**config.mk**
```make
export PLATFORM = asap7
export DESIGN_NAME = pipe_stage_skid_reg_flat
export DESIGN_NICKNAME = d
export VERILOG_FILES = /design/src/rtl/pipe_stage_skid_reg_if.sv /design/src/rtl/pipe_stage_skid_reg.sv /design/src/flat_wrapper.sv
export SDC_FILE = /design/constraint.sdc
export NUM_CORES = 1
export LEC_CHECK = 0
export BUFFER_PORTS_ARGS = -buffer_cell BUFx4_ASAP7_75t_R
export CAP_MARGIN = 25
export CORE_ASPECT_RATIO = 0.8
export CORE_MARGIN = 2
export CORE_UTILIZATION = 45
export CORNER = WC
export DETAILED_ROUTE_END_ITERATION = 10
export GPL_ROUTABILITY_DRIVEN = 1
export PLACE_DENSITY = 0.7
export SYNTH_ARGS = -nofsm -noshare
export SYNTH_HDL_FRONTEND = slang
export SYNTH_SLANG_ARGS = --single-unit
```
**constraint.sdc**
```tcl
# times in ps, capacitances in fF
create_clock -name Clk -period 400 [get_ports Clk]
set_input_delay 20 -clock Clk [delete_from_list [all_inputs] [get_ports Clk]]
set_output_delay 20 -clock Clk [all_outputs]
set_load 1 [all_outputs]
```
**src/rtl/pipe_stage_skid_reg_if.sv**
```systemverilog
`default_nettype none
// ============================================================================
//  Module   : pipe_stage_skid_reg_if
//  Purpose  : Handshake bundle between an upstream stage, the skid pipeline
//             register and a downstream stage.
//  Signals  : InValid/InReady/InCtrl/InData   - upstream -> register channel
//             OutValid/OutReady/OutCtrl/OutData - register -> downstream channel
//  Modports : slave  - the pipeline register itself
//             master - the surrounding stages (or a testbench)
//  Revision : 1.0 - initial release
// ============================================================================
interface pipe_stage_skid_reg_if #(
  parameter int CTRL_W = 16,
  parameter int DATA_W = 128
);
  logic              InValid;
  logic              InReady;
  logic [CTRL_W-1:0] InCtrl;
  logic [DATA_W-1:0] InData;
  logic              OutValid;
  logic              OutReady;
  logic [CTRL_W-1:0] OutCtrl;
  logic [DATA_W-1:0] OutData;

  modport slave (
    input  InValid, InCtrl, InData, OutReady,
    output InReady, OutValid, OutCtrl, OutData
  );

  modport master (
    output InValid, InCtrl, InData, OutReady,
    input  InReady, OutValid, OutCtrl, OutData
  );
endinterface
`default_nettype wire

```
**src/rtl/pipe_stage_skid_reg.sv**
```systemverilog
`default_nettype none
// ============================================================================
//  Module   : pipe_stage_skid_reg
//  Purpose  : Inter-stage pipeline register with valid/ready handshake and a
//             2-entry skid buffer. Carries one control and one data bundle per
//             instruction, supports stall, flush and bubble (zero-control)
//             insertion, and counts bubble cycles for performance debug.
//  Ports    : Clk       - clock, all state updates on posedge
//             Rst_n     - synchronous active-low reset
//             Flush     - discard held and incoming instructions
//             BubbleCnt - saturating count of cycles with OutValid=0
//             bus       - handshake bundle (slave view)
//  Revision : 1.0 - initial release
// ============================================================================
module pipe_stage_skid_reg #(
  parameter int CTRL_W              = 16,
  parameter int DATA_W              = 128,
  parameter bit ZERO_DATA_ON_BUBBLE = 1'b1,
  parameter int CNT_W               = 16
) (
  input  wire logic               Clk,
  input  wire logic               Rst_n,
  input  wire logic               Flush,
  output logic [CNT_W-1:0]        BubbleCnt,
  pipe_stage_skid_reg_if.slave    bus
);

  typedef enum logic [1:0] {
    ST_EMPTY = 2'd0,
    ST_FULL  = 2'd1,
    ST_SKID  = 2'd2
  } state_t;

  state_t            state_q;
  logic [CTRL_W-1:0] main_ctrl_q;
  logic [DATA_W-1:0] main_data_q;
  logic [CTRL_W-1:0] skid_ctrl_q;
  logic [DATA_W-1:0] skid_data_q;
  logic [CNT_W-1:0]  bubble_q;
  logic [CNT_W-1:0]  bubble_d;

  logic in_ready;
  logic out_valid;
  logic accept;
  logic take;

  // Ready depends only on registered state, so OutReady never ripples
  // combinationally back to the upstream stage.
  assign in_ready  = (state_q != ST_SKID);
  assign out_valid = (state_q != ST_EMPTY);
  assign accept    = bus.InValid & in_ready;
  assign take      = out_valid & bus.OutReady;

  assign bus.InReady  = in_ready;
  assign bus.OutValid = out_valid;
  // The main entry may keep stale control after it drains, so gate it.
  assign bus.OutCtrl  = out_valid ? main_ctrl_q : '0;

  generate
    if (ZERO_DATA_ON_BUBBLE) begin : g_zero_data
      assign bus.OutData = out_valid ? main_data_q : '0;
    end else begin : g_hold_data
      assign bus.OutData = main_data_q;
    end
  endgenerate

  // Handshake FSM with the main/skid entries. A take in a flush cycle needs no
  // action: the instruction left this cycle and the state empties regardless.
  always_ff @(posedge Clk) begin
    if (!Rst_n) begin
      state_q     <= ST_EMPTY;
      main_ctrl_q <= '0;
      main_data_q <= '0;
      skid_ctrl_q <= '0;
      skid_data_q <= '0;
    end else if (Flush) begin
      state_q     <= ST_EMPTY;
      main_ctrl_q <= '0;
      skid_ctrl_q <= '0;
    end else begin
      case (state_q)
        ST_EMPTY: begin
          if (accept) begin
            state_q     <= ST_FULL;
            main_ctrl_q <= bus.InCtrl;
            main_data_q <= bus.InData;
          end
        end
        ST_FULL: begin
          if (accept && take) begin
            main_ctrl_q <= bus.InCtrl;
            main_data_q <= bus.InData;
          end else if (accept) begin
            // Downstream stalled while upstream delivered: park in skid.
            state_q     <= ST_SKID;
            skid_ctrl_q <= bus.InCtrl;
            skid_data_q <= bus.InData;
          end else if (take) begin
            state_q <= ST_EMPTY;
          end
        end
        ST_SKID: begin
          if (take) begin
            state_q     <= ST_FULL;
            main_ctrl_q <= skid_ctrl_q;
            main_data_q <= skid_data_q;
          end
        end
        default: begin
          state_q <= ST_EMPTY;
        end
      endcase
    end
  end

  // Bubble counter: counts edges whose pre-edge OutValid was low; saturates.
  assign bubble_d = (!out_valid && (bubble_q != {CNT_W{1'b1}}))
                    ? bubble_q + CNT_W'(1) : bubble_q;

  always_ff @(posedge Clk) begin
    if (!Rst_n) begin
      bubble_q <= '0;
    end else begin
      bubble_q <= bubble_d;
    end
  end

  assign BubbleCnt = bubble_q;

endmodule
`default_nettype wire
```
**src/flat_wrapper.sv**
```systemverilog
// flat-port wrapper written by rule: the top's interface ports become plain ports
module pipe_stage_skid_reg_flat 
#(
  parameter int CTRL_W              = 16,
  parameter int DATA_W              = 128,
  parameter bit ZERO_DATA_ON_BUBBLE = 1'b1,
  parameter int CNT_W               = 16
)
  (Clk, Rst_n, Flush, BubbleCnt, bus_InValid, bus_InCtrl, bus_InData, bus_OutReady, bus_InReady, bus_OutValid, bus_OutCtrl, bus_OutData);
  pipe_stage_skid_reg_if #(.CTRL_W(CTRL_W), .DATA_W(DATA_W)) bus_i ();
  input  wire logic Clk;
  input  wire logic Rst_n;
  input  wire logic Flush;
  output logic [CNT_W-1:0] BubbleCnt;
  input wire logic [$bits(bus_i.InValid)-1:0] bus_InValid;
  input wire logic [$bits(bus_i.InCtrl)-1:0] bus_InCtrl;
  input wire logic [$bits(bus_i.InData)-1:0] bus_InData;
  input wire logic [$bits(bus_i.OutReady)-1:0] bus_OutReady;
  output wire logic [$bits(bus_i.InReady)-1:0] bus_InReady;
  output wire logic [$bits(bus_i.OutValid)-1:0] bus_OutValid;
  output wire logic [$bits(bus_i.OutCtrl)-1:0] bus_OutCtrl;
  output wire logic [$bits(bus_i.OutData)-1:0] bus_OutData;
  assign bus_i.InValid = bus_InValid;
  assign bus_i.InCtrl = bus_InCtrl;
  assign bus_i.InData = bus_InData;
  assign bus_i.OutReady = bus_OutReady;
  assign bus_InReady = bus_i.InReady;
  assign bus_OutValid = bus_i.OutValid;
  assign bus_OutCtrl = bus_i.OutCtrl;
  assign bus_OutData = bus_i.OutData;
  pipe_stage_skid_reg #(.CTRL_W(CTRL_W), .DATA_W(DATA_W), .ZERO_DATA_ON_BUBBLE(ZERO_DATA_ON_BUBBLE), .CNT_W(CNT_W)) u_core (.Clk(Clk), .Rst_n(Rst_n), .Flush(Flush), .BubbleCnt(BubbleCnt), .bus(bus_i));
endmodule
```
==> metrics.log, run 1 <==
[metrics] status: finished, violations left
[metrics] violations in the final reports: negative setup slack
[metrics] Slew @ Worst Pin: 260 ps
[metrics] setup tns final: -14002 ps
[metrics] maximum clock frequency: 2220 MHz
[metrics] antenna viol nets, final: 0
[metrics] total number of vias: 18900
[metrics] Clock transition at path regs: 23 ps
[metrics] Max FO, Critical Path: 44
[metrics] Clock Skew: 11.6 ps
[metrics] final cycle utilization of the critical path: 1.13
[metrics] Synth Warn #: 1
[metrics] antenna diode count: 0
[metrics] clock period minus final worst setup slack: roughly 450 ps
[metrics] Hold Slack: ~4.2 ps
[metrics] Clk Latency, worst-skew pair: 126 ps
[metrics] number of failing hold endpoints at the final stage: 0
[metrics] number of clock sinks seen by CTS: 306
[metrics] slack of the worst reg-to-reg path: -51 ps
[metrics] largest vdd supply drop: ~3.2 mV
[metrics] worst slew margin relative to its limit: 0.186
[metrics] initial cell density of the core: 0.459
[metrics] overflow left after global routing: 0
[metrics] hold-critical path endpoint: u_core.BubbleCnt[2]$_SDFFE_PN0P_
[metrics] DR WL/cell: about 2.4 um
[metrics] Vias/cell: just over 7
[metrics] P&R area growth vs syn: 19.0%
[metrics] depth of the CTS H-tree: 1
[metrics] RSZ-0062 raised after global routing: true
[metrics] Routed WL: 6200 um
[metrics] MaxCap Viol Count: 0
[metrics] DIE AREA: 747 sq um
[metrics] Die Ht: 24.9 um
[metrics] category of the most critical setup path: flip-flop to flip-flop
[metrics] number of port buffers: 310
[metrics] post-synthesis area per instance: between 0.1 and 0.15 sq um
[metrics] sequential area share after synthesis: 0.365
[metrics] required time reported for the critical path endpoint: 511 ps
[metrics] gate count of the mapped netlist: between 2000 and 2500
[metrics] terminus of the critical flop-to-flop path: u_core.main_data_q[68]$_SDFFE_PN0P_
[metrics] Seq cells post-synth: slightly above 300
[metrics] Layout Nets: 2584
[metrics] aggregate global-route resource usage: 0.0950
[metrics] Pre-antenna DRT Iters: 6
[metrics] Syn Std Cell Area: 245 sq um
[metrics] total half-perimeter wirelength after legalization and detailed placement: 4000 um
[metrics] first-pass GRT wire length: 9410 um
[metrics] Max Buffers Root-to-Sink: 3
[metrics] number of fill cells in the layout: 2608
[metrics] layout cell share with drive strength beyond 1: 0.497
[metrics] post-place instance area: roughly 260 sq um
[metrics] count of unique library cells instantiated by Yosys: 34
[metrics] detailed-route DRC error count: 0
[metrics] CTS Buf Count: 18
[metrics] post-layout instance area: 291 sq um
[metrics] Crit. End Element: flip-flop
[metrics] areal power density over the cells: 5490 nW/um^2
[metrics] Top Ports: between 300 and 400
[metrics] leakage power figure: 4540 nW
[metrics] post-place setup slack: -15.2 ps
[metrics] Core Region: 533 sq um
[metrics] CTS tree: done
[metrics] Hold Crit Depth: 3
[metrics] number of endpoints failing setup at the final stage: ~440
[metrics] HP Start: Rst_n
[metrics] Worst Reg-to-Reg Cells: 8
[metrics] number of global-route vias before repair: roughly 17000
[metrics] final-report max-slew violation count: 0
[metrics] net count after synthesis: 2294
[metrics] Worst Slack Setup Final: -51.0 ps
[metrics] placer's final routability congestion estimate: 0.555
[metrics] origin of the critical flop-to-flop path: u_core.state_q[0]$_SDFFE_PP0P_
[metrics] die width: between 30 and 40 um
[metrics] largest net degree at the start of global routing: 122
[metrics] drt first-iter violations: 410
[metrics] master cell of the clock root buffer: BUFx8_ASAP7_75t_R
[metrics] path type of the worst min-delay path: input port to flip-flop
[metrics] std cell rows: 76
[metrics] WP data arrival: 562 ps
[metrics] crit start category: flip-flop
[metrics] fin util: 0.546
==> critical path: stages, from the launching register on <==
cell	delay, ps
DFFHQNx3_ASAP7_75t_R	112
BUFx3_ASAP7_75t_R	39
BUFx6f_ASAP7_75t_R	27
NOR2x1_ASAP7_75t_R	24
OAI22x1_ASAP7_75t_R	36
BUFx6f_ASAP7_75t_R	42
BUFx12f_ASAP7_75t_R	33
AO21x1_ASAP7_75t_R	47
OA211x2_ASAP7_75t_R	53
==> report_power, final <==
| group | internal, mW | total [mW] | switching, mW |
|---|---|---|---|
| clock network | 0.303 | 0.555 | 0.252 |
| logic | 0.161 | 0.280 | 0.116 |
| registers | 0.752 | 0.764 | 0.0105 |
==> sequential cells by signal, summed over array words and instances (netlist names) <==
| name | flops |
|---|---|
| u_core.main_data_q | 128 |
| u_core.skid_ctrl_q | 16 |
| u_core.state_q | 2 |
| u_core.BubbleCnt | 16 |
| u_core.skid_data_q | 128 |
| u_core.main_ctrl_q | 16 |
==> metal layers <==
layer,routed length [um],track usage
M6,0,0
M3,2860,0.187
M7,0,0
M5,297,0.0257
M4,655,0.0247
M2,2380,0.226
==> per-stage QoR <==
step / instances / total power, mW
2_1_floorplan: 2145 / 0.976
3_3_place_gp: 2294 / 1.01
3_5_place_dp: 2294 / 1.01
4_1_cts: 2631 / 1.60
5_1_grt: 2636 / 1.64
6_report: 2636 / 1.60
==> layout by cell type, fill, tap and decap left out, types with 5 or more instances in the layout <==
cell	instances
AND2x2_ASAP7_75t_R	119
BUFx10_ASAP7_75t_R	5
INVx1_ASAP7_75t_R	293
BUFx16f_ASAP7_75t_R	16
BUFx12f_ASAP7_75t_R	15
NOR2x1_ASAP7_75t_R	36
OAI21x1_ASAP7_75t_R	7
OA211x2_ASAP7_75t_R	294
AND3x1_ASAP7_75t_R	135
BUFx2_ASAP7_75t_R	333
OR3x1_ASAP7_75t_R	10
NAND2x1_ASAP7_75t_R	148
OR4x1_ASAP7_75t_R	6
OA21x2_ASAP7_75t_R	16
BUFx4_ASAP7_75t_R	294
AO21x1_ASAP7_75t_R	278
DFFHQNx1_ASAP7_75t_R	304
AND2x4_ASAP7_75t_R	16
BUFx3_ASAP7_75t_R	17
BUFx6f_ASAP7_75t_R	63
==> final cells by class <==
cell class	count	area [sq um]	area share
Timing Repair Buffer	725	69.3	0.238
Sequential cell	306	89.3	0.307
Multi-Input combinational cell	1087	106	0.365
Clock inverter	3	0.248	0.000851
Timing Repair inverter	1	0.117	0.000401
Clock buffer	27	7.30	0.0251
Tap cell	191	5.57	0.0191
Inverter	296	13.2	0.0452
==> logic make-up (layout without fill, tap and decap cells) <==
group,Yosys count,in the layout,synth area share
AO/OA/AOI/OAI,604,604,0.255
buffers and inverters,752,1052,0.205
AND/OR/NAND/NOR,483,483,0.175
flip-flops,306,306,0.365
==> how the worst max path moves through the flow <==
| stage | startpoint | end | slack [ps] | depth (start not counted) |
|---|---|---|---|---|
| 2_1_floorplan | u_core.BubbleCnt[3]$_SDFFE_PN0P_ | u_core.BubbleCnt[12]$_SDFFE_PN0P_ | -3 | 7 |
| 3_3_place_gp | u_core.state_q[1]$_SDFFE_PP0P_ | u_core.main_data_q[119]$_SDFFE_PN0P_ | -7 | 7 |
| 3_5_place_dp | u_core.state_q[1]$_SDFFE_PP0P_ | u_core.skid_data_q[79]$_SDFFE_PN0P_ | -15 | 6 |
| 4_1_cts | u_core.state_q[0]$_SDFFE_PP0P_ | bus_OutData[120] | -55 | 5 |
| 5_1_grt | u_core.state_q[0]$_SDFFE_PP0P_ | bus_OutData[45] | -65 | 5 |
| 6_report | u_core.state_q[0]$_SDFFE_PP0P_ | u_core.main_data_q[68]$_SDFFE_PN0P_ | -51 | 8 |
==> synthesized netlist by cell type, drive strengths merged <==
cell,instances,area share
OR3,10,0.0036
OA21,16,0.0067
AOI221,1,0.00083
DFFHQN,306,0.36
AND5,1,0.00048
AO32,1,0.00048
OAI21,7,0.0033
NOR2,36,0.013
INV,296,0.053
OR4,8,0.0035
AO31,1,0.00095
NAND2,150,0.054
AND2,135,0.049
AND3,135,0.048
BUF,456,0.15
AOI21,3,0.0014
AO22,1,0.00054
NOR3,3,0.0020
OAI22,1,0.00060
AO221,1,0.00060
OR5,3,0.0015
AO21,278,0.099
OR2,2,0.00072
OA211,294,0.14
==> timing repair <==
action,CTS,global route
pin swaps,1,3
setup buffers,6,2
hold endpoints to repair,291,2
gates cloned,7,1
setup endpoints to repair,413,438
hold buffers,294,2
resized for setup,97,21
Note: power is estimated with default switching activity, not from simulation.
==> inputs of run 2 (changes only) <==
Settings changed: BUFFER_PORTS_ARGS -buffer_cell BUFx4_ASAP7_75t_R to -buffer_cell BUFx2_ASAP7_75t_R, SETUP_SLACK_MARGIN set to 10.0.
==> run 2 against run 1 <==
Against the previous run:
- the run still ends with negative setup slack unresolved
- total power shrank 0.24%
- design area grew 3.2%
- wire length grew 1.3%
- largest power group unchanged
- worst hold slack lost 0.94 ps
- via count grew 4.0%
- utilization grew 1.7 points
- worst setup slack lost 19 ps
- sequential power is essentially flat
- global-route usage grew 0.15 points
==> metrics.log, run 2 (synthesis gave the netlist of run 1 again) <==
[metrics] fin util: 0.564
[metrics] maximum clock frequency: approximately 2100 MHz
[metrics] WP data arrival: 570 ps
[metrics] path type of the worst min-delay path: input port to flip-flop
[metrics] Crit. End Element: flip-flop
[metrics] RSZ-0062 raised after global routing: true
[metrics] post-place setup slack: -23.2 ps
[metrics] M3 Usage GRT: 0.200
[metrics] post-place instance area: 252 sq um
[metrics] die width: 30.1 um
[metrics] status: finished, violations left
[metrics] Max FO, Critical Path: 9
[metrics] Final Power: 1.59 mW
[metrics] DR WL/cell: 2.23 um
[metrics] antenna viol nets, final: 0
[metrics] sequential share of power: 0.479
[metrics] slack of the worst reg-to-reg path: -70 ps
[metrics] switching share of power: 0.240
[metrics] detailed-route DRC error count: 0
[metrics] MaxCap Viol Count: 0
[metrics] largest net degree at the start of global routing: between 90 and 100
[metrics] drt first-iter violations: 606
[metrics] GR M2 Demand/Resource: 0.216
[metrics] CTS Buf Count: 18
[metrics] number of failing hold endpoints at the final stage: 0
[metrics] category of the most critical setup path: flip-flop to flip-flop
[metrics] Core Region: 533 sq um
[metrics] leakage power figure: 4520 nW
[metrics] Worst Slack Setup Final: -70.1 ps
[metrics] DIE AREA: 747 sq um
[metrics] most frequent cells in the layout: BUFx2_ASAP7_75t_R (764), DFFHQNx1_ASAP7_75t_R (305), OA211x2_ASAP7_75t_R (294), INVx1_ASAP7_75t_R (293), AO21x1_ASAP7_75t_R (278)
[metrics] largest vdd supply drop: between 2 and 3 mV
[metrics] number of port buffers: 310
[metrics] required time reported for the critical path endpoint: 500 ps
[metrics] setup tns final: -24297 ps
[metrics] Inst Count DP: 2304
[metrics] Clk Latency, worst-skew pair: 128 ps
[metrics] Hold Slack: ~3.3 ps
[metrics] std cell rows: 76
[metrics] number of fill cells in the layout: 2418
[metrics] share of total power in combinational logic: 0.181
[metrics] top flop regs: u_core.main_data_q x128, u_core.skid_data_q x128
[metrics] most frequent standard cell in the layout excluding fill and tap cells: BUFx2_ASAP7_75t_R
[metrics] Vias/cell: approximately 7
[metrics] number of endpoints failing setup at the final stage: 443
[metrics] overflow left after global routing: 0
[metrics] Top Ports: 311
[metrics] crit start category: flip-flop
[metrics] aggregate global-route resource usage: 0.0966
[metrics] violations in the final reports: negative setup slack
[metrics] Pre-antenna DRT Iters: 4
[metrics] post-layout instance area: 300 sq um
[metrics] areal power density over the cells: 5310 nW/um^2
[metrics] Clock Skew: 13.0 ps
[metrics] Layout Nets: 2756
[metrics] Worst Reg-to-Reg Cells: 9
[metrics] M4 global-route usage: 0.0281
[metrics] CTS tree: done
[metrics] clock period minus final worst setup slack: 470 ps
[metrics] total number of vias: 19600
[metrics] Layout Cells excl Fill: 2810
[metrics] number of clock sinks seen by CTS: around 310
[metrics] Routed WL: 6280 um
[metrics] Slew @ Worst Pin: roughly 250 ps
[metrics] P&R area growth vs syn: 22.8%
[metrics] number of global-route vias before repair: 18500
[metrics] final cycle utilization of the critical path: 1.18
[metrics] initial cell density of the core: 0.459
[metrics] internal portion of total power: 1.21 mW
[metrics] antenna diode count: 0
[metrics] fraction of power consumed by the clock network: 0.340
[metrics] placer's final routability congestion estimate: 0.555
[metrics] sw power: 0.383 mW
[metrics] worst slew margin relative to its limit: 0.222
[metrics] first-pass GRT wire length: 9610 um
[metrics] master cell of the clock root buffer: BUFx8_ASAP7_75t_R
[metrics] Die Ht: 24.9 um
[metrics] final-report max-slew violation count: 0
[metrics] Clock transition at path regs: 27 ps
[metrics] total half-perimeter wirelength after legalization and detailed placement: 3980 um
[metrics] Max Buffers Root-to-Sink: 3
[metrics] Most Crowded Layer GR: M2
[metrics] Hold Crit Depth: 4
[metrics] depth of the CTS H-tree: 1
[metrics] layout cell share with drive strength beyond 1: 0.555
-- run 2: cell type report --
cell class / instances / area [sq um] / area share
multi-input cells: 1087 / 109 / 0.364
clock buffers: 31 / 7.28 / 0.0242
inverters: 296 / 13.2 / 0.0439
flip-flops and latches: 306 / 89.3 / 0.297
clock inverters: 1 / 0.117 / 0.000388
repair inverters: 1 / 0.117 / 0.000388
repair buffers: 897 / 75.7 / 0.252
well taps: 191 / 5.57 / 0.0185
-- run 2: worst max-delay path: stages (launching register included) --
cell and delay, ps:
DFFHQNx3_ASAP7_75t_R 112, BUFx2_ASAP7_75t_R 41, BUFx3_ASAP7_75t_R 34, NOR2x1_ASAP7_75t_R 27, OAI22x1_ASAP7_75t_R 38, NAND2x1_ASAP7_75t_R 42
BUFx6f_ASAP7_75t_R 44, BUFx6f_ASAP7_75t_R 33, BUFx12f_ASAP7_75t_R 24, OA211x2_ASAP7_75t_R 38
-- run 2: worst paths after layout --
path                                      from                                  end
max             u_core.state_q[0]$_SDFFE_PP0P_  u_core.main_data_q[76]$_SDFFE_PN0P_
max reg2reg     u_core.state_q[0]$_SDFFE_PP0P_  u_core.main_data_q[76]$_SDFFE_PN0P_
min reg2reg  u_core.BubbleCnt[15]$_SDFFE_PN0P_    u_core.BubbleCnt[15]$_SDFFE_PN0P_
min                              bus_InData[4]   u_core.skid_data_q[4]$_SDFFE_PN0P_
-- run 2: timing repair --
action | 4_1_cts | 5_1_grt
cloned | 17 | 6
setup buffers | 12 | 2
endpoints found under the setup margin | 441 | 446
pin swaps | 5 | 3
resized for setup | 115 | 35
hold buffers | 436 | 1
hold endpoints to repair | 295 | 1
-- run 2: layer usage --
| metal | part of all wire | routed length, um |
|---|---|---|
| M5 | 0.046 | 289 |
| M4 | 0.12 | 730 |
| M2 | 0.36 | 2240 |
| M3 | 0.48 | 3020 |
| M7 | 0 | 0 |
| M6 | 0 | 0 |
-- run 2: power by group through the flow --
stage / sequential (mW) / combinational (mW) / clock, mW
final: 0.765 / 0.288 / 0.542
after global routing: 0.766 / 0.302 / 0.565
after CTS: 0.765 / 0.281 / 0.546
after detailed placement: 0.788 / 0.211 / 0
after global placement: 0.788 / 0.210 / 0
after floorplan: 0.787 / 0.193 / 0
==> inputs of run 3 (changes only) <==
Settings changed: PLACE_DENSITY 0.7 to 0.8.
==> run 3 against run 2 <==
Against the previous run:
- worst hold slack gained 1.6 ps
- sequential power is essentially flat
- worst setup slack gained 7.3 ps
- clock-buffer cell count shrank 3
- largest power group unchanged
- fmax grew 1.6%
- via count grew 2.2%
- wire length grew 3.7%
- the run still ends with negative setup slack unresolved
- clock skew shrank 3.0 ps
- register-to-register slack gained 18 ps
- critical path depth shrank 3
==> metrics.log, run 3 (synthesis gave the netlist of run 1 again) <==
[metrics] layout cell share with drive strength beyond 1: 0.556
[metrics] category of the most critical setup path: flip-flop to output port
[metrics] Crit. End Element: output port
[metrics] DR WL/cell: approximately 2.3 um
[metrics] final cycle utilization of the critical path: 1.16
[metrics] top flop regs: u_core.main_data_q x128, u_core.skid_data_q x128
[metrics] Worst Slack Setup Final: -62.8 ps
[metrics] die width: between 30 and 40 um
[metrics] WP data arrival: 443 ps
[metrics] antenna viol nets, final: 0
[metrics] crit path launch: u_core.state_q[0]$_SDFFE_PP0P_
[metrics] std cell rows: between 70 and 80
[metrics] final-report max-slew violation count: 0
[metrics] number of fill cells in the layout: about 2200
[metrics] MaxCap Viol Count: 0
[metrics] total number of vias: 20000
[metrics] overflow left after global routing: 0
[metrics] Core Region: 533 sq um
[metrics] CP cell instances: BUFx6f > AND2x6 > INVx8 > BUFx6f > AND2x2 > BUFx2
[metrics] status: finished, violations left
[metrics] Routed WL: between 6000 and 7000 um
[metrics] P&R area growth vs syn: 23.2%
[metrics] Layout Cells excl Fill: 2791
[metrics] Critical Path Slowest Stage Cell: DFFHQNx3_ASAP7_75t_R
[metrics] RSZ-0062 raised after global routing: true
[metrics] Pre-antenna DRT Iters: 4
[metrics] longest individual stage delay on the worst path: between 100 and 150 ps
[metrics] Max FO, Critical Path: 7
[metrics] total half-perimeter wirelength after legalization and detailed placement: 4050 um
[metrics] Layout Nets: 2737
[metrics] Hold Crit Depth: 4
[metrics] Inst Count DP: 2305
[metrics] CTS tree: done
[metrics] leakage power figure: 4630 nW
[metrics] depth of the CTS H-tree: 1
[metrics] Worst Reg-to-Reg Cells: 7
[metrics] HP Start: bus_InData[71]
[metrics] sequential cell area: 89.3 sq um
[metrics] Hold Slack: approximately 5 ps
[metrics] area occupied by multi-input gates: 111 sq um
[metrics] master cell of the clock root buffer: BUFx8_ASAP7_75t_R
[metrics] most frequent cells in the layout: BUFx2_ASAP7_75t_R (665), DFFHQNx1_ASAP7_75t_R (305), OA211x2_ASAP7_75t_R (294), INVx1_ASAP7_75t_R (293), AO21x1_ASAP7_75t_R (278)
[metrics] number of clock sinks seen by CTS: 306
[metrics] aggregate global-route resource usage: 0.0987
[metrics] Max Buffers Root-to-Sink: 3
[metrics] Final Power: around 1.6 mW
[metrics] Clock transition at path regs: 26 ps
[metrics] Clock Skew: 10.1 ps
[metrics] most numerous cell on the critical path: BUFx6f_ASAP7_75t_R
[metrics] initial cell density of the core: 0.459
[metrics] path type of the worst min-delay path: input port to flip-flop
[metrics] first-pass GRT wire length: between 9000 and 10000 um
[metrics] crit start category: flip-flop
[metrics] clock period minus final worst setup slack: 463 ps
[metrics] number of global-route vias before repair: 18500
[metrics] number of failing hold endpoints at the final stage: 0
[metrics] antenna diode count: 0
[metrics] Top Ports: 311
[metrics] required time reported for the critical path endpoint: 380 ps
[metrics] Slew @ Worst Pin: 219 ps
[metrics] Clk Latency, worst-skew pair: around 130 ps
[metrics] detailed-route DRC error count: 0
[metrics] largest net degree at the start of global routing: 82
[metrics] Die Ht: 24.9 um
[metrics] number of endpoints failing setup at the final stage: 440
[metrics] placer's final routability congestion estimate: between 0.5 and 0.6
[metrics] setup tns final: -18084 ps
[metrics] worst slew margin relative to its limit: 0.315
[metrics] maximum clock frequency: 2160 MHz
[metrics] number of port buffers: between 300 and 400
[metrics] origin of the critical flop-to-flop path: u_core.state_q[0]$_SDFFE_PP0P_
[metrics] most frequent standard cell in the layout excluding fill and tap cells: BUFx2_ASAP7_75t_R
[metrics] areal power density over the cells: about 5300 nW/um^2
[metrics] CTS Buf Count: 19
[metrics] largest vdd supply drop: between 2 and 3 mV
[metrics] Vias/cell: 7.18
[metrics] drt first-iter violations: 646
[metrics] DIE AREA: 747 sq um
[metrics] violations in the final reports: negative setup slack
## run 3: cell types whose count changed in the layout (fill, tap and decap cells not counted), sizes merged
| cell | previous run | this run |
|---|---|---|
| BUF | 928 | 905 |
| CKINVDC | 0 | 2 |
| INV | 298 | 300 |
## run 3: timing repair
item	4_1_cts	5_1_grt
hold buffers	428	4
hold endpoints to repair	290	5
setup buffers	10	2
pin swaps	1	4
gates resized for setup	180	80
cloned	8	2
setup endpoints to repair	417	451
## run 3: power breakdown
group	internal [mW]	total, mW	switching, mW
logic	0.163	0.292	0.125
registers	0.752	0.766	0.0125
clock network	0.293	0.555	0.261
## run 3: final cells by class
class                      count  area share
tap                          191      0.0185
clock buffer                  28      0.0235
clock inverter                 5     0.00300
sequential                   306       0.296
multi-input combinational   1087       0.367
timing repair inverter         1    0.000484
timing repair buffer         877       0.248
inverter                     296      0.0438
## run 3: critical path, delay by kind of cell, from the launching register on
kind                   cells  cell delay, ps
buffers and inverters      4             127
DFF                        1             110
and+or+nand+nor            2              77
## run 3: worst paths after layout
check	to	slack (ps)
worst min-delay path	u_core.main_data_q[71]$_SDFFE_PN0P_	5
worst max register to register	u_core.skid_data_q[99]$_SDFFE_PN0P_	-53
worst max-delay path	bus_OutData[5]	-63
worst min register to register	u_core.BubbleCnt[15]$_SDFFE_PN0P_	84
## run 3: layer usage
layer | share of wire | track usage | routed length (um)
M3 | 0.49 | 0.205 | 3200
M5 | 0.045 | 0.0261 | 293
M6 | 0 | 0.0000813 | 0
M7 | 0.00046 | 0.000449 | 3
M2 | 0.33 | 0.218 | 2140
M4 | 0.13 | 0.0292 | 875
## run 3: metrics by stage
step / utilization / setup WS [ps] / instance area (sq um)
detailed placement: 0.472 / -14.3 / 252
floorplan: - / -2.89 / 250
finish: 0.566 / -62.8 / 301
global route: 0.566 / -78.5 / 301
CTS: 0.560 / -65.1 / 298
global placement: 0.472 / -16.0 / 252
